The PDK used here is ASAP7 with modified .lib files: the timing, capacitance and power values were changed, while the .lef, .gds and wire RC files are unchanged. All results below are for the modified .lib, and differ from what the original PDK gives.

==> config.mk <==
export PLATFORM = asap7
export DESIGN_NAME = pc_unit
export DESIGN_NICKNAME = d
export VERILOG_FILES = /design/src/rtl/hack_pkg.sv /design/src/rtl/jmp_cond.sv /design/src/rtl/pc_unit.sv
export SDC_FILE = /design/constraint.sdc
export NUM_CORES = 1
export LEC_CHECK = 0
export BUFFER_PORTS_ARGS = -buffer_cell BUFx3_ASAP7_75t_R
export CORE_MARGIN = 1
export CORE_UTILIZATION = 50
export CORNER = TC
export CTS_CLUSTER_DIAMETER = 20
export CTS_CLUSTER_SIZE = 8
export DETAILED_ROUTE_END_ITERATION = 8
export PLACE_DENSITY = 0.68
export SYNTH_ARGS = -nofsm -noshare
export SYNTH_HDL_FRONTEND = slang
export SYNTH_HIERARCHICAL = 1
export SYNTH_MINIMUM_KEEP_SIZE = 0
export SYNTH_SLANG_ARGS = --single-unit
export TC_NLDM_LIB_FILES = /design/modified/asap7sc7p5t_AO_RVT_TT_nldm_211120.lib /design/modified/asap7sc7p5t_INVBUF_RVT_TT_nldm_220122.lib /design/modified/asap7sc7p5t_OA_RVT_TT_nldm_211120.lib /design/modified/asap7sc7p5t_SIMPLE_RVT_TT_nldm_211120.lib /design/modified/asap7sc7p5t_SEQ_RVT_TT_nldm_220123.lib
==> constraint.sdc <==
# times in ps, capacitances in fF
create_clock -name clk -period 817 [get_ports clk]
set_input_delay 163.4 -clock clk [delete_from_list [all_inputs] [get_ports clk]]
set_output_delay 163.4 -clock clk [all_outputs]
set_load 0.5 [all_outputs]
==> src/rtl/hack_pkg.sv <==
// Shared Hack CPU definitions: jump-field encoding, PC action codes and default widths.
package hack_pkg;

    localparam int unsigned HACK_ADDR_W      = 15;
    localparam int unsigned HACK_STACK_DEPTH = 8;

    // Jump field {j1,j2,j3}: j1 = less-than, j2 = equal, j3 = greater-than.
    typedef enum logic [2:0] {
        J_NULL = 3'b000,
        J_GT   = 3'b001,
        J_EQ   = 3'b010,
        J_GE   = 3'b011,
        J_LT   = 3'b100,
        J_NE   = 3'b101,
        J_LE   = 3'b110,
        J_MP   = 3'b111
    } jcode_t;

    // What the PC does at the next enabled edge.
    typedef enum logic [1:0] {
        ACT_SEQ  = 2'd0,
        ACT_JUMP = 2'd1,
        ACT_PUSH = 2'd2,
        ACT_POP  = 2'd3
    } pc_act_t;

endpackage

==> src/rtl/jmp_cond.sv <==
// Combinational Hack jump-condition evaluator; shared with trace/disassembly tooling.
module jmp_cond
    import hack_pkg::*;
(
    input  jcode_t jcode,
    input  logic   neg,
    input  logic   zero,
    output logic   cond
);

    always_comb begin
        cond = 1'b0;
        unique case (jcode)
            J_NULL: cond = 1'b0;
            J_GT:   cond = ~neg & ~zero;
            J_EQ:   cond = zero;
            J_GE:   cond = ~neg;
            J_LT:   cond = neg;
            J_NE:   cond = ~zero;
            J_LE:   cond = neg | zero;
            J_MP:   cond = 1'b1;
        endcase
    end

endmodule

==> src/rtl/pc_unit.sv <==
// Hack program counter with jump evaluation and a hardware return-address stack.
module pc_unit
    import hack_pkg::*;
#(
    parameter int unsigned ADDR_W      = HACK_ADDR_W,
    parameter int unsigned STACK_DEPTH = HACK_STACK_DEPTH
) (
    input  logic              clk,
    input  logic              rst,
    input  logic              en,
    input  logic              c_instr,
    input  logic [2:0]        j,
    input  logic              neg,
    input  logic              zero,
    input  logic [ADDR_W-1:0] target,
    input  logic              call,
    input  logic              ret,
    output logic [ADDR_W-1:0] pc,
    output logic              taken,
    output logic              stack_empty,
    output logic              stack_full,
    output logic              stack_err
);

    localparam int unsigned SP_W  = $clog2(STACK_DEPTH + 1);
    localparam int unsigned IDX_W = $clog2(STACK_DEPTH);

    logic [SP_W-1:0]   sp;
    logic [ADDR_W-1:0] stack_mem [STACK_DEPTH];
    logic [ADDR_W-1:0] pc_next;
    logic [IDX_W-1:0]  push_idx;
    logic [IDX_W-1:0]  top_idx;
    logic              cond_raw;
    logic              cond;
    pc_act_t           act;
    logic              err_set;

    jmp_cond u_jmp_cond (
        .jcode (jcode_t'(j)),
        .neg   (neg),
        .zero  (zero),
        .cond  (cond_raw)
    );

    assign cond        = c_instr & cond_raw;
    assign pc_next     = pc + ADDR_W'(1);
    assign stack_empty = (sp == '0);
    assign stack_full  = (sp == SP_W'(STACK_DEPTH));
    // Push slot is only used when not full, pop slot only when not empty.
    assign push_idx    = IDX_W'(sp);
    assign top_idx     = IDX_W'(sp - SP_W'(1));

    // Priority decision: return beats call, call beats plain jump.
    always_comb begin
        act     = ACT_SEQ;
        err_set = 1'b0;
        if (ret) begin
            if (!stack_empty) begin
                act = ACT_POP;
            end else begin
                err_set = 1'b1;
            end
        end else if (call && cond) begin
            if (!stack_full) begin
                act = ACT_PUSH;
            end else begin
                act     = ACT_JUMP;
                err_set = 1'b1;
            end
        end else if (cond) begin
            act = ACT_JUMP;
        end
    end

    assign taken = en & ~rst & (act != ACT_SEQ);

    always_ff @(posedge clk) begin
        if (rst) begin
            pc        <= '0;
            sp        <= '0;
            stack_err <= 1'b0;
        end else if (en) begin
            unique case (act)
                ACT_SEQ:  pc <= pc_next;
                ACT_JUMP: pc <= target;
                ACT_PUSH: begin
                    pc <= target;
                    sp <= sp + SP_W'(1);
                end
                ACT_POP: begin
                    pc <= stack_mem[top_idx];
                    sp <= sp - SP_W'(1);
                end
            endcase
            if (err_set) begin
                stack_err <= 1'b1;
            end
        end
    end

    // Stack contents carry no reset; the pointer alone defines validity.
    always_ff @(posedge clk) begin
        if (!rst && en && act == ACT_PUSH) begin
            stack_mem[push_idx] <= pc_next;
        end
    end

endmodule

==> asap7_excerpts/config.mk <==
# From asap7/config.mk (excerpt)
# A value set with ?= is a default, which the design's own settings replace.
export DONT_USE_CELLS          = *x1p*_ASAP7* *xp*_ASAP7*
export DONT_USE_CELLS          += SDF* ICG*
export PLACE_DENSITY ?= 0.60
export MIN_ROUTING_LAYER       ?= M2
export MIN_CLK_ROUTING_LAYER   ?= M4
export MAX_ROUTING_LAYER       ?= M7
==> asap7_excerpts/tech.lef <==
# From asap7/lef/asap7_tech_1x_201209.lef (excerpt)
LAYER M2
  TYPE ROUTING ;
  DIRECTION HORIZONTAL ;
  WIDTH 0.018 ;
  PITCH 0.045 0.036 ;
END M2
LAYER M3
  TYPE ROUTING ;
  DIRECTION VERTICAL ;
  PITCH 0.036 ;
  WIDTH 0.018 ;
END M3
LAYER M4
  TYPE ROUTING ;
  DIRECTION HORIZONTAL ;
  PITCH 0.048 ;
  WIDTH 0.024 ;
END M4
LAYER M5
  TYPE ROUTING ;
  DIRECTION VERTICAL ;
  PITCH 0.048 ;
  WIDTH 0.024 ;
END M5
LAYER M6
  TYPE ROUTING ;
  DIRECTION HORIZONTAL ;
  PITCH 0.064 ;
  WIDTH 0.032 ;
END M6
LAYER M7
  TYPE ROUTING ;
  DIRECTION VERTICAL ;
  PITCH 0.064 ;
  WIDTH 0.032 ;
  TYPE ROUTING ;
  DIRECTION VERTICAL ;
END M7
# From asap7/lef/asap7sc7p5t_28_R_1x_220121a.lef (excerpt)
SITE asap7sc7p5t
  CLASS CORE ;
  SIZE 0.054 BY 0.270 ;
END asap7sc7p5t
==> asap7_excerpts/setRC.tcl <==
# From asap7/setRC.tcl (excerpt)
# kohm/um and fF/um, for estimates until the routed wires are extracted.
set_layer_rc -layer M2 -resistance 4.62311E-02 -capacitance 1.84542E-01
set_layer_rc -layer M3 -resistance 3.63251E-02 -capacitance 1.53955E-01
set_layer_rc -layer M4 -resistance 2.03083E-02 -capacitance 1.89434E-01
set_layer_rc -layer M5 -resistance 1.93005E-02 -capacitance 1.71593E-01
set_layer_rc -layer M6 -resistance 1.18619E-02 -capacitance 1.76146E-01
set_layer_rc -layer M7 -resistance 1.25311E-02 -capacitance 1.47030E-01
set_wire_rc -signal -resistance 3.23151E-02 -capacitance 1.73323E-01
set_wire_rc -clock -resistance 5.13971E-02 -capacitance 1.44549E-01
==> asap7_excerpts/modified/cells.lib <==
/* modified .lib: these are not the original PDK's values */
/* An excerpt, not the whole library; the values are the modified ones that the flow read. Cells:
   for some kinds of gate, the type with the most instances after synthesis of the first run. It
   also covers part of the worst setup path after layout of the first run. Some of that path's arcs
   have their delay table, with only the index points near the path's slews and loads. Further
   tables are examples, with their first few index points only. Units and nominal conditions, the
   same in each file, are given once. Everything else is left out. */
/* /design/modified/asap7sc7p5t_AO_RVT_TT_nldm_211120.lib (modified) */
library (asap7sc7p5t_AO_RVT_TT_nldm_211120) {
  delay_model : table_lookup;
  capacitive_load_unit (1,ff);
  leakage_power_unit : "1pW";
  time_unit : "1ps";
  voltage_unit : "1V";
  nom_voltage : 0.7;
  lu_table_template (delay_template_7x7_x1) {
    variable_1 : input_net_transition;
    variable_2 : total_output_net_capacitance;
  }
  cell (AO21x1_ASAP7_75t_R) {
    area : 0.08748;
    leakage_power () {
      value : 140.746;
    }
    pin (Y) {
      direction : output;
      function : "(A1 * A2) + (B)";
      max_capacitance : 46.08;
      timing () {
        related_pin : "A1";
        timing_sense : positive_unate;
        timing_type : combinational;
        cell_rise (delay_template_7x7_x1) {
          index_1 ("5, 10, 20");
          index_2 ("0.72, 1.44, 2.88");
          values ( \
            "16.3236, 19.5276, 25.3494", \
            "17.4083, 20.6107, 26.4272", \
            "19.4007, 22.6064, 28.4348" \
          );
        }
      }
    }
    pin (A1) {
      direction : input;
      capacitance : 0.683911;
      rise_capacitance : 0.683911;
      fall_capacitance : 0.673399;
    }
    pin (A2) {
      direction : input;
      capacitance : 0.701125;
      rise_capacitance : 0.701125;
      fall_capacitance : 0.70062;
    }
    pin (B) {
      direction : input;
      capacitance : 0.702007;
      rise_capacitance : 0.694347;
      fall_capacitance : 0.702007;
    }
  }
}
/* /design/modified/asap7sc7p5t_INVBUF_RVT_TT_nldm_220122.lib (modified) */
library (asap7sc7p5t_INVBUF_RVT_TT_nldm_211120) {
  lu_table_template (delay_template_7x7_x1) {
    variable_1 : input_net_transition;
    variable_2 : total_output_net_capacitance;
  }
  cell (BUFx2_ASAP7_75t_R) {
    area : 0.0729;
    leakage_power () {
      value : 214.189;
    }
    pin (Y) {
      direction : output;
      function : "A";
      max_capacitance : 92.16;
    }
    pin (A) {
      direction : input;
      capacitance : 0.502222;
      rise_capacitance : 0.502222;
      fall_capacitance : 0.502176;
    }
  }
  cell (BUFx3_ASAP7_75t_R) {
    area : 0.08748;
    pin (Y) {
      direction : output;
      function : "A";
      max_capacitance : 92.16;
      timing () {
        related_pin : "A";
        timing_sense : positive_unate;
        timing_type : combinational;
        cell_fall (delay_template_7x7_x1) {
          index_1 ("20, 40, 80");
          index_2 ("1.44, 2.88");
          values ( \
            "37.8787, 41.6866", \
            "48.5532, 52.5591", \
            "63.2994, 67.6091" \
          );
        }
      }
    }
    pin (A) {
      direction : input;
      capacitance : 0.591815;
      rise_capacitance : 0.591815;
      fall_capacitance : 0.591792;
    }
  }
  cell (INVx1_ASAP7_75t_R) {
    area : 0.04374;
    leakage_power () {
      value : 89.0163;
    }
    pin (Y) {
      direction : output;
      function : "!A";
      max_capacitance : 46.08;
      timing () {
        related_pin : "A";
        timing_sense : negative_unate;
        timing_type : combinational;
        cell_rise (delay_template_7x7_x1) {
          index_1 ("5, 10, 20");
          index_2 ("0.72, 1.44, 2.88");
          values ( \
            "12.0875, 17.2222, 27.2571", \
            "15.2239, 20.3278, 30.2976", \
            "20.2881, 26.7201, 37.038" \
          );
        }
      }
    }
    pin (A) {
      direction : input;
      capacitance : 0.68812;
      rise_capacitance : 0.68812;
      fall_capacitance : 0.687808;
    }
  }
}
/* /design/modified/asap7sc7p5t_OA_RVT_TT_nldm_211120.lib (modified) */
library (asap7sc7p5t_OA_RVT_TT_nldm_211120) {
  lu_table_template (delay_template_7x7_x1) {
    variable_1 : input_net_transition;
    variable_2 : total_output_net_capacitance;
  }
  power_lut_template (power_template_7x7_x1) {
    variable_1 : input_transition_time;
    variable_2 : total_output_net_capacitance;
  }
  cell (OA21x2_ASAP7_75t_R) {
    area : 0.10206;
    leakage_power () {
      value : 232.947;
    }
    pin (Y) {
      direction : output;
      function : "(A1 * B) + (A2 * B)";
      max_capacitance : 92.16;
      timing () {
        related_pin : "A1";
        timing_sense : positive_unate;
        timing_type : combinational;
        cell_rise (delay_template_7x7_x1) {
          index_1 ("5, 10");
          index_2 ("1.44, 2.88, 5.76");
          values ( \
            "21.2452, 24.9598, 31.4071", \
            "22.7771, 26.4892, 32.9284" \
          );
        }
      }
      internal_power () {
        related_pin : "B";
        when : "(!A1 * A2)";
        rise_power (power_template_7x7_x1) {
          index_1 ("5, 10, 20");
          index_2 ("1.44, 2.88");
          values ( \
            "0.199093, 0.208714", \
            "0.194849, 0.20418", \
            "0.190052, 0.194372" \
          );
        }
      }
    }
    pin (A1) {
      direction : input;
      capacitance : 0.615699;
      rise_capacitance : 0.607331;
      fall_capacitance : 0.615699;
    }
    pin (A2) {
      direction : input;
      capacitance : 0.649229;
      rise_capacitance : 0.648156;
      fall_capacitance : 0.649229;
    }
    pin (B) {
      direction : input;
      capacitance : 0.635646;
      rise_capacitance : 0.635646;
      fall_capacitance : 0.627273;
    }
  }
}
/* /design/modified/asap7sc7p5t_SIMPLE_RVT_TT_nldm_211120.lib (modified) */
library (asap7sc7p5t_SIMPLE_RVT_TT_nldm_211120) {
  lu_table_template (delay_template_7x7_x1) {
    variable_1 : input_net_transition;
    variable_2 : total_output_net_capacitance;
  }
  power_lut_template (power_template_7x7_x1) {
    variable_1 : input_transition_time;
    variable_2 : total_output_net_capacitance;
  }
  cell (AND2x2_ASAP7_75t_R) {
    area : 0.08748;
    leakage_power () {
      value : 349.001;
    }
    pin (Y) {
      direction : output;
      function : "(A * B)";
      max_capacitance : 92.16;
    }
    pin (A) {
      direction : input;
      capacitance : 0.575158;
      rise_capacitance : 0.575158;
      fall_capacitance : 0.559423;
    }
    pin (B) {
      direction : input;
      capacitance : 0.626323;
      rise_capacitance : 0.62597;
      fall_capacitance : 0.626323;
    }
  }
  cell (AND4x1_ASAP7_75t_R) {
    area : 0.10206;
    pin (Y) {
      direction : output;
      function : "(A * B * C * D)";
      max_capacitance : 46.08;
      timing () {
        related_pin : "B";
        timing_sense : positive_unate;
        timing_type : combinational;
        cell_rise (delay_template_7x7_x1) {
          index_1 ("80, 160");
          index_2 ("2.88, 5.76, 11.52");
          values ( \
            "74.4488, 91.9106, 124.433", \
            "87.41, 104.952, 137.71" \
          );
        }
      }
    }
    pin (A) {
      direction : input;
      capacitance : 0.707598;
      rise_capacitance : 0.706221;
      fall_capacitance : 0.707598;
    }
    pin (B) {
      direction : input;
      capacitance : 0.6575;
      rise_capacitance : 0.6575;
      fall_capacitance : 0.643991;
    }
    pin (C) {
      direction : input;
      capacitance : 0.653672;
      rise_capacitance : 0.653672;
      fall_capacitance : 0.637947;
    }
    pin (D) {
      direction : input;
      capacitance : 0.675657;
      rise_capacitance : 0.675657;
      fall_capacitance : 0.660214;
    }
  }
  cell (NAND2x1_ASAP7_75t_R) {
    area : 0.08748;
    leakage_power () {
      value : 159.662;
    }
    pin (Y) {
      direction : output;
      function : "(!A) + (!B)";
      max_capacitance : 46.08;
      timing () {
        related_pin : "A";
        timing_sense : negative_unate;
        timing_type : combinational;
        cell_rise (delay_template_7x7_x1) {
          index_1 ("5, 10, 20");
          index_2 ("0.72, 1.44");
          values ( \
            "15.6694, 20.1454", \
            "18.2597, 22.8825", \
            "23.7836, 28.3193" \
          );
        }
      }
      internal_power () {
        related_pin : "B";
        rise_power (power_template_7x7_x1) {
          index_1 ("5, 10, 20");
          index_2 ("0.72, 1.44");
          values ( \
            "0.265636, 0.276203", \
            "0.255186, 0.263465", \
            "0.244848, 0.251147" \
          );
        }
      }
    }
    pin (A) {
      direction : input;
      capacitance : 1.15851;
      rise_capacitance : 1.15851;
      fall_capacitance : 1.11615;
    }
    pin (B) {
      direction : input;
      capacitance : 1.15869;
      rise_capacitance : 1.15695;
      fall_capacitance : 1.15869;
    }
  }
  cell (NOR2x1_ASAP7_75t_R) {
    area : 0.08748;
    leakage_power () {
      value : 126.377;
    }
    pin (Y) {
      direction : output;
      function : "(!A * !B)";
      max_capacitance : 46.08;
      timing () {
        related_pin : "B";
        timing_sense : negative_unate;
        timing_type : combinational;
        cell_fall (delay_template_7x7_x1) {
          index_1 ("20, 40, 80");
          index_2 ("0.72, 1.44");
          values ( \
            "15.8877, 20.1744", \
            "20.7785, 26.6212", \
            "27.4562, 35.3063" \
          );
        }
      }
    }
    pin (A) {
      direction : input;
      capacitance : 1.34182;
      rise_capacitance : 1.29142;
      fall_capacitance : 1.34182;
    }
    pin (B) {
      direction : input;
      capacitance : 1.36302;
      rise_capacitance : 1.36302;
      fall_capacitance : 1.35971;
    }
  }
  cell (OR2x2_ASAP7_75t_R) {
    area : 0.08748;
    leakage_power () {
      value : 223.777;
    }
    pin (Y) {
      direction : output;
      function : "(A) + (B)";
      max_capacitance : 92.16;
      timing () {
        related_pin : "B";
        timing_sense : positive_unate;
        timing_type : combinational;
        cell_rise (delay_template_7x7_x1) {
          index_1 ("40, 80, 160");
          index_2 ("11.52, 23.04");
          values ( \
            "60.0717, 87.7275", \
            "69.5829, 97.2661", \
            "82.624, 110.363" \
          );
        }
      }
    }
    pin (A) {
      direction : input;
      capacitance : 0.486448;
      rise_capacitance : 0.47564;
      fall_capacitance : 0.486448;
    }
    pin (B) {
      direction : input;
      capacitance : 0.499933;
      rise_capacitance : 0.499933;
      fall_capacitance : 0.498777;
    }
  }
  cell (XNOR2x2_ASAP7_75t_R) {
    area : 0.16038;
    leakage_power () {
      value : 335.883;
    }
    pin (Y) {
      direction : output;
      function : "(A * B) + (!A * !B)";
      max_capacitance : 92.16;
      timing () {
        related_pin : "A";
        timing_sense : positive_unate;
        timing_type : combinational;
        when : "B";
        cell_rise (delay_template_7x7_x1) {
          index_1 ("5, 10, 20");
          index_2 ("1.44, 2.88");
          values ( \
            "27.4832, 32.1214", \
            "28.9323, 33.5699", \
            "31.7538, 36.376" \
          );
        }
      }
    }
    pin (A) {
      direction : input;
      capacitance : 1.02129;
      rise_capacitance : 1.01681;
      fall_capacitance : 1.02129;
    }
    pin (B) {
      direction : input;
      capacitance : 0.987365;
      rise_capacitance : 0.987365;
      fall_capacitance : 0.877559;
    }
  }
}
/* /design/modified/asap7sc7p5t_SEQ_RVT_TT_nldm_220123.lib (modified) */
library (asap7sc7p5t_SEQ_RVT_TT_nldm_220123) {
  lu_table_template (delay_template_7x7) {
    variable_1 : input_net_transition;
    variable_2 : total_output_net_capacitance;
  }
  power_lut_template (passive_power_template_7x1) {
    variable_1 : input_transition_time;
  }
  cell (DFFHQNx1_ASAP7_75t_R) {
    area : 0.2916;
    leakage_power () {
      value : 477.853;
    }
    pin (QN) {
      direction : output;
      function : "IQN";
      max_capacitance : 46.08;
    }
    pin (CLK) {
      direction : input;
      capacitance : 0.450999;
      rise_capacitance : 0.450744;
      fall_capacitance : 0.450999;
      internal_power () {
        when : "(!D * !QN)";
        fall_power (passive_power_template_7x1) {
          index_1 ("5, 10, 20");
          values ( \
            "0.728773, 0.724414, 0.716923" \
          );
        }
      }
    }
    pin (D) {
      direction : input;
      capacitance : 0.530881;
      rise_capacitance : 0.530881;
      fall_capacitance : 0.527921;
    }
    ff (IQN,IQNN) {
      clocked_on : "CLK";
      next_state : "!D";
    }
  }
  cell (DFFHQNx2_ASAP7_75t_R) {
    area : 0.30618;
    pin (QN) {
      direction : output;
      function : "IQN";
      max_capacitance : 92.16;
      timing () {
        related_pin : "CLK";
        timing_sense : non_unate;
        timing_type : rising_edge;
        cell_rise (delay_template_7x7) {
          index_1 ("20, 40");
          index_2 ("5.76, 11.52, 23.04");
          values ( \
            "104.701, 125.088, 159.962", \
            "112.406, 132.789, 167.664" \
          );
        }
      }
    }
    pin (CLK) {
      direction : input;
      capacitance : 0.451116;
      rise_capacitance : 0.451116;
      fall_capacitance : 0.45079;
    }
    pin (D) {
      direction : input;
      capacitance : 0.531078;
      rise_capacitance : 0.531078;
      fall_capacitance : 0.52808;
    }
    ff (IQN,IQNN) {
      clocked_on : "CLK";
      next_state : "!D";
    }
  }
}
(results with the modified .lib)
Use of the excerpt's cells after synthesis of the first run
{ "synth_cell_usage": {"columns": ["cell", "n", "total_area_um2"], "rows": [
  ["NAND2x1", 150, 13.122],
  ["OA21x2", 144, 14.697],
  ["DFFHQNx1", 140, 40.824],
  ["INVx1", 58, 2.537],
  ["AO21x1", 38, 3.324],
  ["BUFx2", 33, 2.406],
  ["AND2x2", 27, 2.362],
  ["OR2x2", 20, 1.750],
  ["BUFx3", 19, 1.662],
  ["XNOR2x2", 14, 2.245],
  ["NOR2x1", 8, 0.700],
  ["AND4x1", 5, 0.510],
  ["other types (23)", 144, 17.627],
  ["all cells", 800, 103.766]
]} }

Cell delays on the worst setup path of the routed design of the first run
Extracted parasitics: loads include the wires, and delays are computed at the effective capacitance, not at the whole load.
{ "layout_path_start": {"path_type": "flip-flop to output port", "launch_clock_arrival_ps": 153.0} }
{ "layout_path_arcs": {"columns": ["cell", "pins", "edge_in_out", "input_wire_delay_ps", "input_transition_ps", "load_fF", "cell_delay_ps", "out_arrival_ps"], "rows": [
  ["DFFHQNx2", "CLK -> QN", "rise -> rise", 0.0, 29.0, 17.99, 145.5, 298.4],
  ["AND4x1", "B -> Y", "rise -> rise", 2.6, 139.6, 4.26, 92.2, 393.2],
  ["OR2x2", "B -> Y", "rise -> rise", 0.6, 66.8, 16.21, 76.3, 470.1],
  ["AND2x2", "A -> Y", "rise -> rise", 2.9, 96.9, 6.59, 63.6, 536.7],
  ["NOR2x1", "B -> Y", "rise -> fall", 0.3, 50.7, 0.71, 22.5, 559.5],
  ["BUFx3", "A -> Y", "fall -> fall", 0.0, 33.4, 0.64, 42.8, 602.3]
]} }
{ "layout_path_end": {"arrival_time_ps": 602.4, "t_required_ps": 653.6, "setup_slack_ps": 51.2} }

(results with the modified .lib)
==> metrics.yaml, run 1 <==
drt-m2-wl_um: 935
slew_headroom: 0.189
cts_tree: "done"
maxClockFrequency_mhz: 1310
core_area_sq_um: 206
path_max_fanout: 18
fill_cells: 1019
rrSetupSlack_ps: 211
wl_m3_mm: 1.02
grt_usage: 0.101
setup_tns_ps: 0
vias_per_cell: 7.78
min_path_type: "in2reg"
crit_slowest_cell: "DFFHQNx2"
multi_input_area_sq_um: 55.1
highest_layer: "M5"
areaGrowthSynthToFinish_pct: 8.96
ys_seq_area_frac: 0.393
routed_wl_mm: 2.20
finClkSkew_ps: 8.70
die_h_um: 16.4
drive_gt1_frac: 0.419
p_leak_nw: 196
status: "complete, no violations"
r2r_end: "stack_mem[0][13]"
drv_slew: 0
num_vias: 7285
initial_core_util: 0.505
hold_viol_final: 0
clk_latency_ps: 154
cts_hold_buffers: 0
gr-total-overflow: 0
total_power_mw: 0.632
finalCritPeriodShare: 0.937
rows: 53
worstSetupStartpoint: "sp[0]"
whs_ps: 33.2
critPathBufInv: 1
postCtsSetupBuffers: 0
grt_pass1_vias: 6608
r2r-start: "sp[1]"
final_common_cell: "NAND2x1"
avgSynthCellArea_sq_um: 0.130
antenna_left: 0
worstRegToRegCells: 6
numPortBuffers: 44
fp.dieW_um: 16.4
synth_fp_nets: 826
final_nets: 843
cts.clk_slew.worst_paths_ps: 29
drv_cap: 0
drtIter0Drc: 116
path_class: "reg2out"
pre_cts_slack_ps: 150
wl_m4_um: 195
cts_root_buffer: "BUFx4"
dp_hpwl_mm: 1.45
drt_pass1_iterations: 4
timing.final.ws_setup_ps: 51.2
stdcell_area_sq_um: 113
syn-instance-count: 800
seqCellArea_sq_um: 40.9
worstPathRequired_ps: 654
drc_errors: 0
layout_min_cycle_time_ps: 766
h-tree-depth: 4
endpoint: "taken"
arrival_ps: 602
worst_pin_slew_ps: 260
crit_chain: "AND4x1 > OR2x2 > AND2x2 > NOR2x1 > BUFx3"
ir_drop_v: 0.00185
dieArea_sq_um: 269
cts_buffer_depth: 2
antenna_cells: 0
crit_path_end_kind: "primary output"
grt_max_degree: 48
setup_viol: 0
rsz0062_at_grt: "false"
powerDensity_nw_per_um2: 5590
gp_congestion: 0.575
cpLargestDelayFamily: "simple AND/OR/NAND/NOR gates"
cts_resized: 0
worst-path-stages: 5
placed_cell_area_sq_um: 107
synth_cell_types: 35
start_kind: "flip-flop"
layout_common_cells: "NAND2x1 (150), OA21x2 (144), DFFHQNx1 (138), INVx1 (57), BUFx3 (55)"
synth-seq-cells: 140
grt_pass1_wl_mm: 3.43
numCtsBuffers: 17
clock-sinks: 140
wl_per_cell_um: 2.35
ioPinCount: 45
crit_path_max_incr_delay_ps: 145
syn_area_sq_um: 104
ys_warn_count: 33
[synth_stat cells]
cell type    n  area (sq um)
BUFx3       19          1.66
OR5x1        6         0.700
DFFHQNx1   140          40.8
AO221x1     10          1.46
OR3x1       17          1.49
AO31x2       1         0.233
AOI211x1     3         0.525
AND4x1       5         0.510
BUFx4f       2         0.233
AOI21x1      2         0.233
AOI22x1      1         0.146
OA21x2     144          14.7
XNOR2x2     14          2.25
AND3x1       5         0.437
INVx2        3         0.175
NOR2x1       8         0.700
OA22x2       2         0.292
OA222x2      6          1.05
OR4x1       11          1.12
AO21x1      38          3.32
AOI221x1     3         0.612
BUFx6f       6         0.875
NAND2x1    150          13.1
AO32x1       6         0.700
OR2x2       20          1.75
NAND2x2      1         0.146
OA211x2     34          3.97
OAI21x1     19          2.22
OA31x2       2         0.437
AND2x2      27          2.36
NOR3x1       1         0.160
INVx1       58          2.54
BUFx2       33          2.41
XOR2x2       1         0.160
AO22x1       2         0.262
[sequential cells by signal, summed over array words and instances (netlist names)]
| name | cells |
|---|---|
| pc | 15 |
| sp | 4 |
| stack_err | 1 |
| stack_mem | 120 |
[power breakdown]
group	leakage [nW]	switching, mW	internal, mW	total, mW
logic	118	0.0295	0.0421	0.0718
clock network	14.2	0.0841	0.181	0.266
registers	63.2	0.0127	0.282	0.295
[area by class of cell]
type	count	area share
sequential	140	0.361
clock inverter	9	0.00632
timing repair buffer	58	0.0464
tap	106	0.0273
multi-input combinational	539	0.487
inverter	61	0.0242
clock buffer	23	0.0473
[stage by stage]
stage / cells / utilization
2_1_floorplan: 800 / -
3_5_place_dp: 904 / 0.521
5_1_grt: 936 / 0.550
6_report: 936 / 0.550
4_1_cts: 936 / 0.550
3_3_place_gp: 904 / 0.521
[how the worst min path moves through the flow]
stage	startpoint	endpoint	slack (ps)	cells after the start
final	rst	pc[14]	33	2
after global routing	rst	pc[14]	24	2
after CTS	rst	pc[14]	30	2
after detailed placement	pc[14]	pc[14]	82	1
after global placement	pc[14]	pc[14]	82	1
after floorplan	pc[14]	pc[14]	77	1
[cells by family after synthesis]
group | Yosys count | share of synthesized area
xor+xnor | 15 | 0.0232
flops | 140 | 0.393
buf+inv | 121 | 0.0760
compound gates | 273 | 0.291
simple gates | 251 | 0.217
[per-layer routing]
layer,track usage,vias to the layer above
M1,-,2771
M2,0.256,4096
M3,0.193,375
M4,0.0219,43
M5,0.0224,0
M6,0,0
M7,0,-
(Power assumes the default switching activity.)
==> inputs of run 2 (changes only) <==
CAP_MARGIN = 40   (was not set)
PLACE_DENSITY = 0.72   (was 0.68)
(results with the modified .lib)
==> run 2 against run 1 <==
  * Clock skew rose by 0.24 ps
  * Maximum frequency fell by 2.1%
  * Non-clock buffer count did not move
  * Register-to-register slack got worse by 16 ps
  * Sequential share of layout area rose by 0.14 points
  * Critical path depth did not move
  * Sequential power barely moved
  * First-iteration DRC count rose by 82%
  * Worst setup slack got worse by 17 ps
  * Highest routed layer unchanged
==> metrics.yaml, run 2 (synthesis results as in run 1) <==
status: "complete, no violations"
drv_cap: 0
dieArea_sq_um: 269
stdcell_count: 936
cts_tree: "done"
drc_errors: 0
gr-total-overflow: 0
holdPathStages: 2
fill_cells: 1049
rsz0062_at_grt: "false"
start_kind: "flip-flop"
grt_max_degree: 47
worstPathRequired_ps: 654
vias_per_cell: 7.72
r2r-start: "sp[1]"
setup_tns_ps: 0
path_class: "reg2out"
drv_slew: 0
layout_min_cycle_time_ps: 782
min_path_type: "in2reg"
finClkSkew_ps: 8.94
wl_per_cell_um: 2.28
numCtsBuffers: 17
cts_root_buffer: "BUFx4"
dp_hpwl_mm: 1.46
finalCritPeriodShare: 0.958
drt_pass1_iterations: 4
path_max_fanout: 22
worst_pin_slew_ps: 245
initial_core_util: 0.505
drt-m2-wl_um: 872
min_to: "pc[14]"
clk_latency_ps: 153
arrival_ps: 619
antenna_cells: 0
antenna_left: 0
ioPinCount: 45
final_nets: 843
layout_common_cells: "NAND2x1 (150), OA21x2 (144), DFFHQNx1 (138), INVx1 (57), BUFx3 (53)"
fp.dieW_um: 16.4
grt_usage: 0.0984
core_area_sq_um: 206
grt_pass1_vias: 6678
final_common_cell: "NAND2x1"
wl_m4_um: 217
routed_wl_mm: 2.13
crit_path_end_kind: "primary output"
ir_drop_v: 0.00152
hold_viol_final: 0
cts_buffer_depth: 2
numPortBuffers: 44
rrSetupSlack_ps: 195
regMostFlops: "stack_mem"
grt_pass1_wl_mm: 3.37
powerDensity_nw_per_um2: 5390
gp_congestion: 0.623
p_leak_nw: 195
drtIter0Drc: 211
postCtsSetupBuffers: 0
num_vias: 7224
hp-start: "rst"
cts.clk_slew.worst_paths_ps: 30
dpl.cell_count: 904
cts_resized: 0
cts_hold_buffers: 0
die_h_um: 16.4
clock-sinks: 140
areaGrowthSynthToFinish_pct: 8.56
slew_headroom: 0.234
largest_reg_flops: 120
maxClockFrequency_mhz: 1280
r2r_end: "stack_mem[0][8]"
wl_m3_mm: 1.01
setup_viol: 0
h-tree-depth: 4
reg.largest.list: "stack_mem (120), pc (15), sp (4)"
drive_gt1_frac: 0.419
rows: 53
worstRegToRegCells: 6
==> run 2: worst max-delay path by stage <==
stage / depth (start not counted) / to / slack [ps] / start
after global placement: 10 / stack_mem[1][12] / 139 / zero
after floorplan: 10 / stack_mem[5][0] / 254 / j[1]
final: 5 / taken / 35 / sp[0]
after detailed placement: 10 / stack_mem[1][14] / 134 / zero
after global routing: 5 / taken / 20 / sp[0]
after CTS: 5 / taken / 37 / sp[0]
==> run 2: power breakdown <==
part           leakage (nW)  internal, mW  switching (mW)
combinational           119        0.0422          0.0297
clock                  12.8         0.153          0.0877
sequential             63.2         0.282          0.0129
total                   195         0.477           0.130
==> run 2: critical path, cell delays in order, from the launching register on <==
cell,delay (ps)
DFFHQNx2,152
AND4x1,95
OR2x2,78
AND2x2,65
NOR2x1,23
BUFx3,44
==> run 2: area by class of cell <==
cell class | count | area [sq um] | share of cell area
inverter | 61 | 2.74 | 0.0243
clock buffer | 21 | 4.48 | 0.0397
clock inverter | 11 | 1.05 | 0.00932
multi-input combinational | 539 | 55.1 | 0.489
timing repair buffer | 58 | 5.37 | 0.0476
sequential | 140 | 40.9 | 0.363
tap | 106 | 3.09 | 0.0274
==> run 2: metrics by stage <==
| stage | worst slack, ps | power, mW | hold WS, ps | area [sq um] | util |
|---|---|---|---|---|---|
| floorplan | 254 | 0.364 | 77.1 | 104 | - |
| global placement | 139 | 0.376 | 81.3 | 107 | 0.521 |
| detailed placement | 134 | 0.377 | 81.0 | 107 | 0.521 |
| CTS | 36.8 | 0.609 | 31.2 | 113 | 0.548 |
| global route | 20.3 | 0.620 | 27.5 | 113 | 0.548 |
| finish | 34.6 | 0.608 | 35.2 | 113 | 0.548 |
==> run 2: per-layer routing <==
metal,up-vias,share of wire,track usage
M7,-,0,0
M6,0,0,0
M5,0,0.017,0.0222
M4,43,0.10,0.0217
M3,457,0.47,0.192
M2,3953,0.41,0.243
M1,2771,-,-
==> inputs of run 3 (changes only) <==
==> constraint.sdc (replaced) <==
# times in ps, capacitances in fF
create_clock -name clk -period 817 [get_ports clk]
set_input_delay 163.4 -clock clk [delete_from_list [all_inputs] [get_ports clk]]
set_output_delay 163.4 -clock clk [all_outputs]
set_load 10 [all_outputs]
(results with the modified .lib)
==> run 3 against run 2 <==
  * Hold slack lost 3.9 ps
  * Total power grew 0.83%
  * Final cell count is the same
  * Global-route usage is essentially flat
  * Register-to-register slack lost 30 ps
  * Largest cell class unchanged
  * Design area shrank 0.19%
  * First-iteration DRC count grew 5.2%
  * Sequential cell count is the same
  * Critical path depth is the same
  * Sequential share of layout area grew 0.071 points
  * Critical endpoint unchanged
  * Die area is the same
  * Combinational power grew 11%
==> metrics.yaml, run 3 (synthesis results as in run 1) <==
cts_tree: "done"
regMostFlops: "stack_mem"
dieArea_sq_um: 269
die_h_um: 16.4
path_class: "reg2out"
gp_congestion: 0.618
postCtsSetupBuffers: 0
antenna_cells: 0
final_nets: 843
fp.dieW_um: 16.4
core_area_sq_um: 206
finalCritPeriodShare: 0.962
layout_min_cycle_time_ps: 786
worstPathRequired_ps: 654
drtIter0Drc: 222
holdPathStages: 2
drt_pass1_iterations: 4
grt_pass1_vias: 6479
grt_max_degree: 40
numCtsBuffers: 17
num_vias: 7269
total_power_mw: 0.613
cts_buffer_depth: 2
finClkSkew_ps: 9.86
arrival_ps: 622
drv_slew: 0
clk_latency_ps: 155
cts.clk_slew.worst_paths_ps: 29
final_common_cell: "NAND2x1"
placed_cell_area_sq_um: 107
cts_hold_buffers: 0
cts_root_buffer: "BUFx4"
maxClockFrequency_mhz: 1270
crit_slowest_cell: "DFFHQNx1"
setup_viol: 0
antenna_left: 0
areaGrowthSynthToFinish_pct: 8.35
drive_gt1_frac: 0.419
cpLargestDelayFamily: "simple AND/OR/NAND/NOR gates"
whs_ps: 31.3
rows: 53
start_kind: "flip-flop"
critPathBufInv: 1
worstRegToRegCells: 6
seqCellArea_sq_um: 40.9
wl_per_cell_um: 2.30
slew_headroom: 0.218
multi_input_area_sq_um: 55.1
h-tree-depth: 4
layout_common_cells: "NAND2x1 (150), OA21x2 (144), DFFHQNx1 (138), INVx1 (57), BUFx3 (55)"
powerDensity_nw_per_um2: 5450
gr-total-overflow: 0
grt_pass1_wl_mm: 3.38
vias_per_cell: 7.77
min_to: "pc[10]"
status: "complete, no violations"
ir_drop_v: 0.00172
rrSetupSlack_ps: 165
stdcell_area_sq_um: 112
rsz0062_at_grt: "false"
largest_reg_flops: 120
hp-start: "rst"
min_path_type: "in2reg"
setup_tns_ps: 0
initial_core_util: 0.505
numPortBuffers: 44
crit_chain: "AND4x1 > OR2x2 > AND2x2 > NOR2x1 > BUFx3"
r2r_end: "stack_mem[0][12]"
routed_wl_mm: 2.15
path_max_fanout: 16
grt_usage: 0.0988
p_leak_nw: 194
hold_viol_final: 0
worst_pin_slew_ps: 250
crit_path_max_incr_delay_ps: 147
worstSetupStartpoint: "sp[2]"
ioPinCount: 45
fill_cells: 1014
clock-sinks: 140
reg.largest.list: "stack_mem (120), pc (15), sp (4)"
r2r-start: "sp[1]"
crit_path_end_kind: "primary output"
drv_cap: 0
cts_resized: 0
dp_hpwl_mm: 1.47
drc_errors: 0
-- run 3: metal layers --
layer / share of wire / wire length [um] / global-route usage
M2: 0.40 / 856 / 0.249
M3: 0.47 / 1000 / 0.186
M4: 0.12 / 252 / 0.0269
M5: 0.019 / 40 / 0.0208
M6: 0 / 0 / 0
M7: 0 / 0 / 0
-- run 3: per-stage QoR --
step	cells	setup WS, ps	util
final	936	31.3	0.547
after floorplan	800	226	-
after detailed placement	904	122	0.521
after CTS	936	37.7	0.547
after global routing	936	12.2	0.547
after global placement	904	132	0.521
-- run 3: cell type report --
class / count / share of cell area
timing repair buffer: 58 / 0.0467
multi-input combinational: 539 / 0.490
tap: 106 / 0.0275
clock buffer: 20 / 0.0384
clock inverter: 12 / 0.00986
inverter: 61 / 0.0244
sequential: 140 / 0.364
-- run 3: worst max path at each step --
stage	cells past startpoint	end	slack, ps
6_report	5	taken	31
2_1_floorplan	6	taken	226
3_5_place_dp	9	taken	122
4_1_cts	5	taken	38
3_3_place_gp	9	taken	132
5_1_grt	5	taken	12
-- run 3: worst reg2reg max path, stage by stage, from the launching register on --
cell and delay, ps:
DFFHQNx3 143, BUFx3 123, NAND2x1 87, OR5x1 118
BUFx6f 88, NAND2x1 45, OA21x2 27
-- run 3: power breakdown --
part           total (mW)  switching, mW  leakage [nW]  internal (mW)
combinational      0.0799         0.0376           118         0.0422
clock               0.238         0.0890          12.6          0.149
sequential          0.295         0.0127          63.2          0.282
total               0.613          0.139           194          0.473
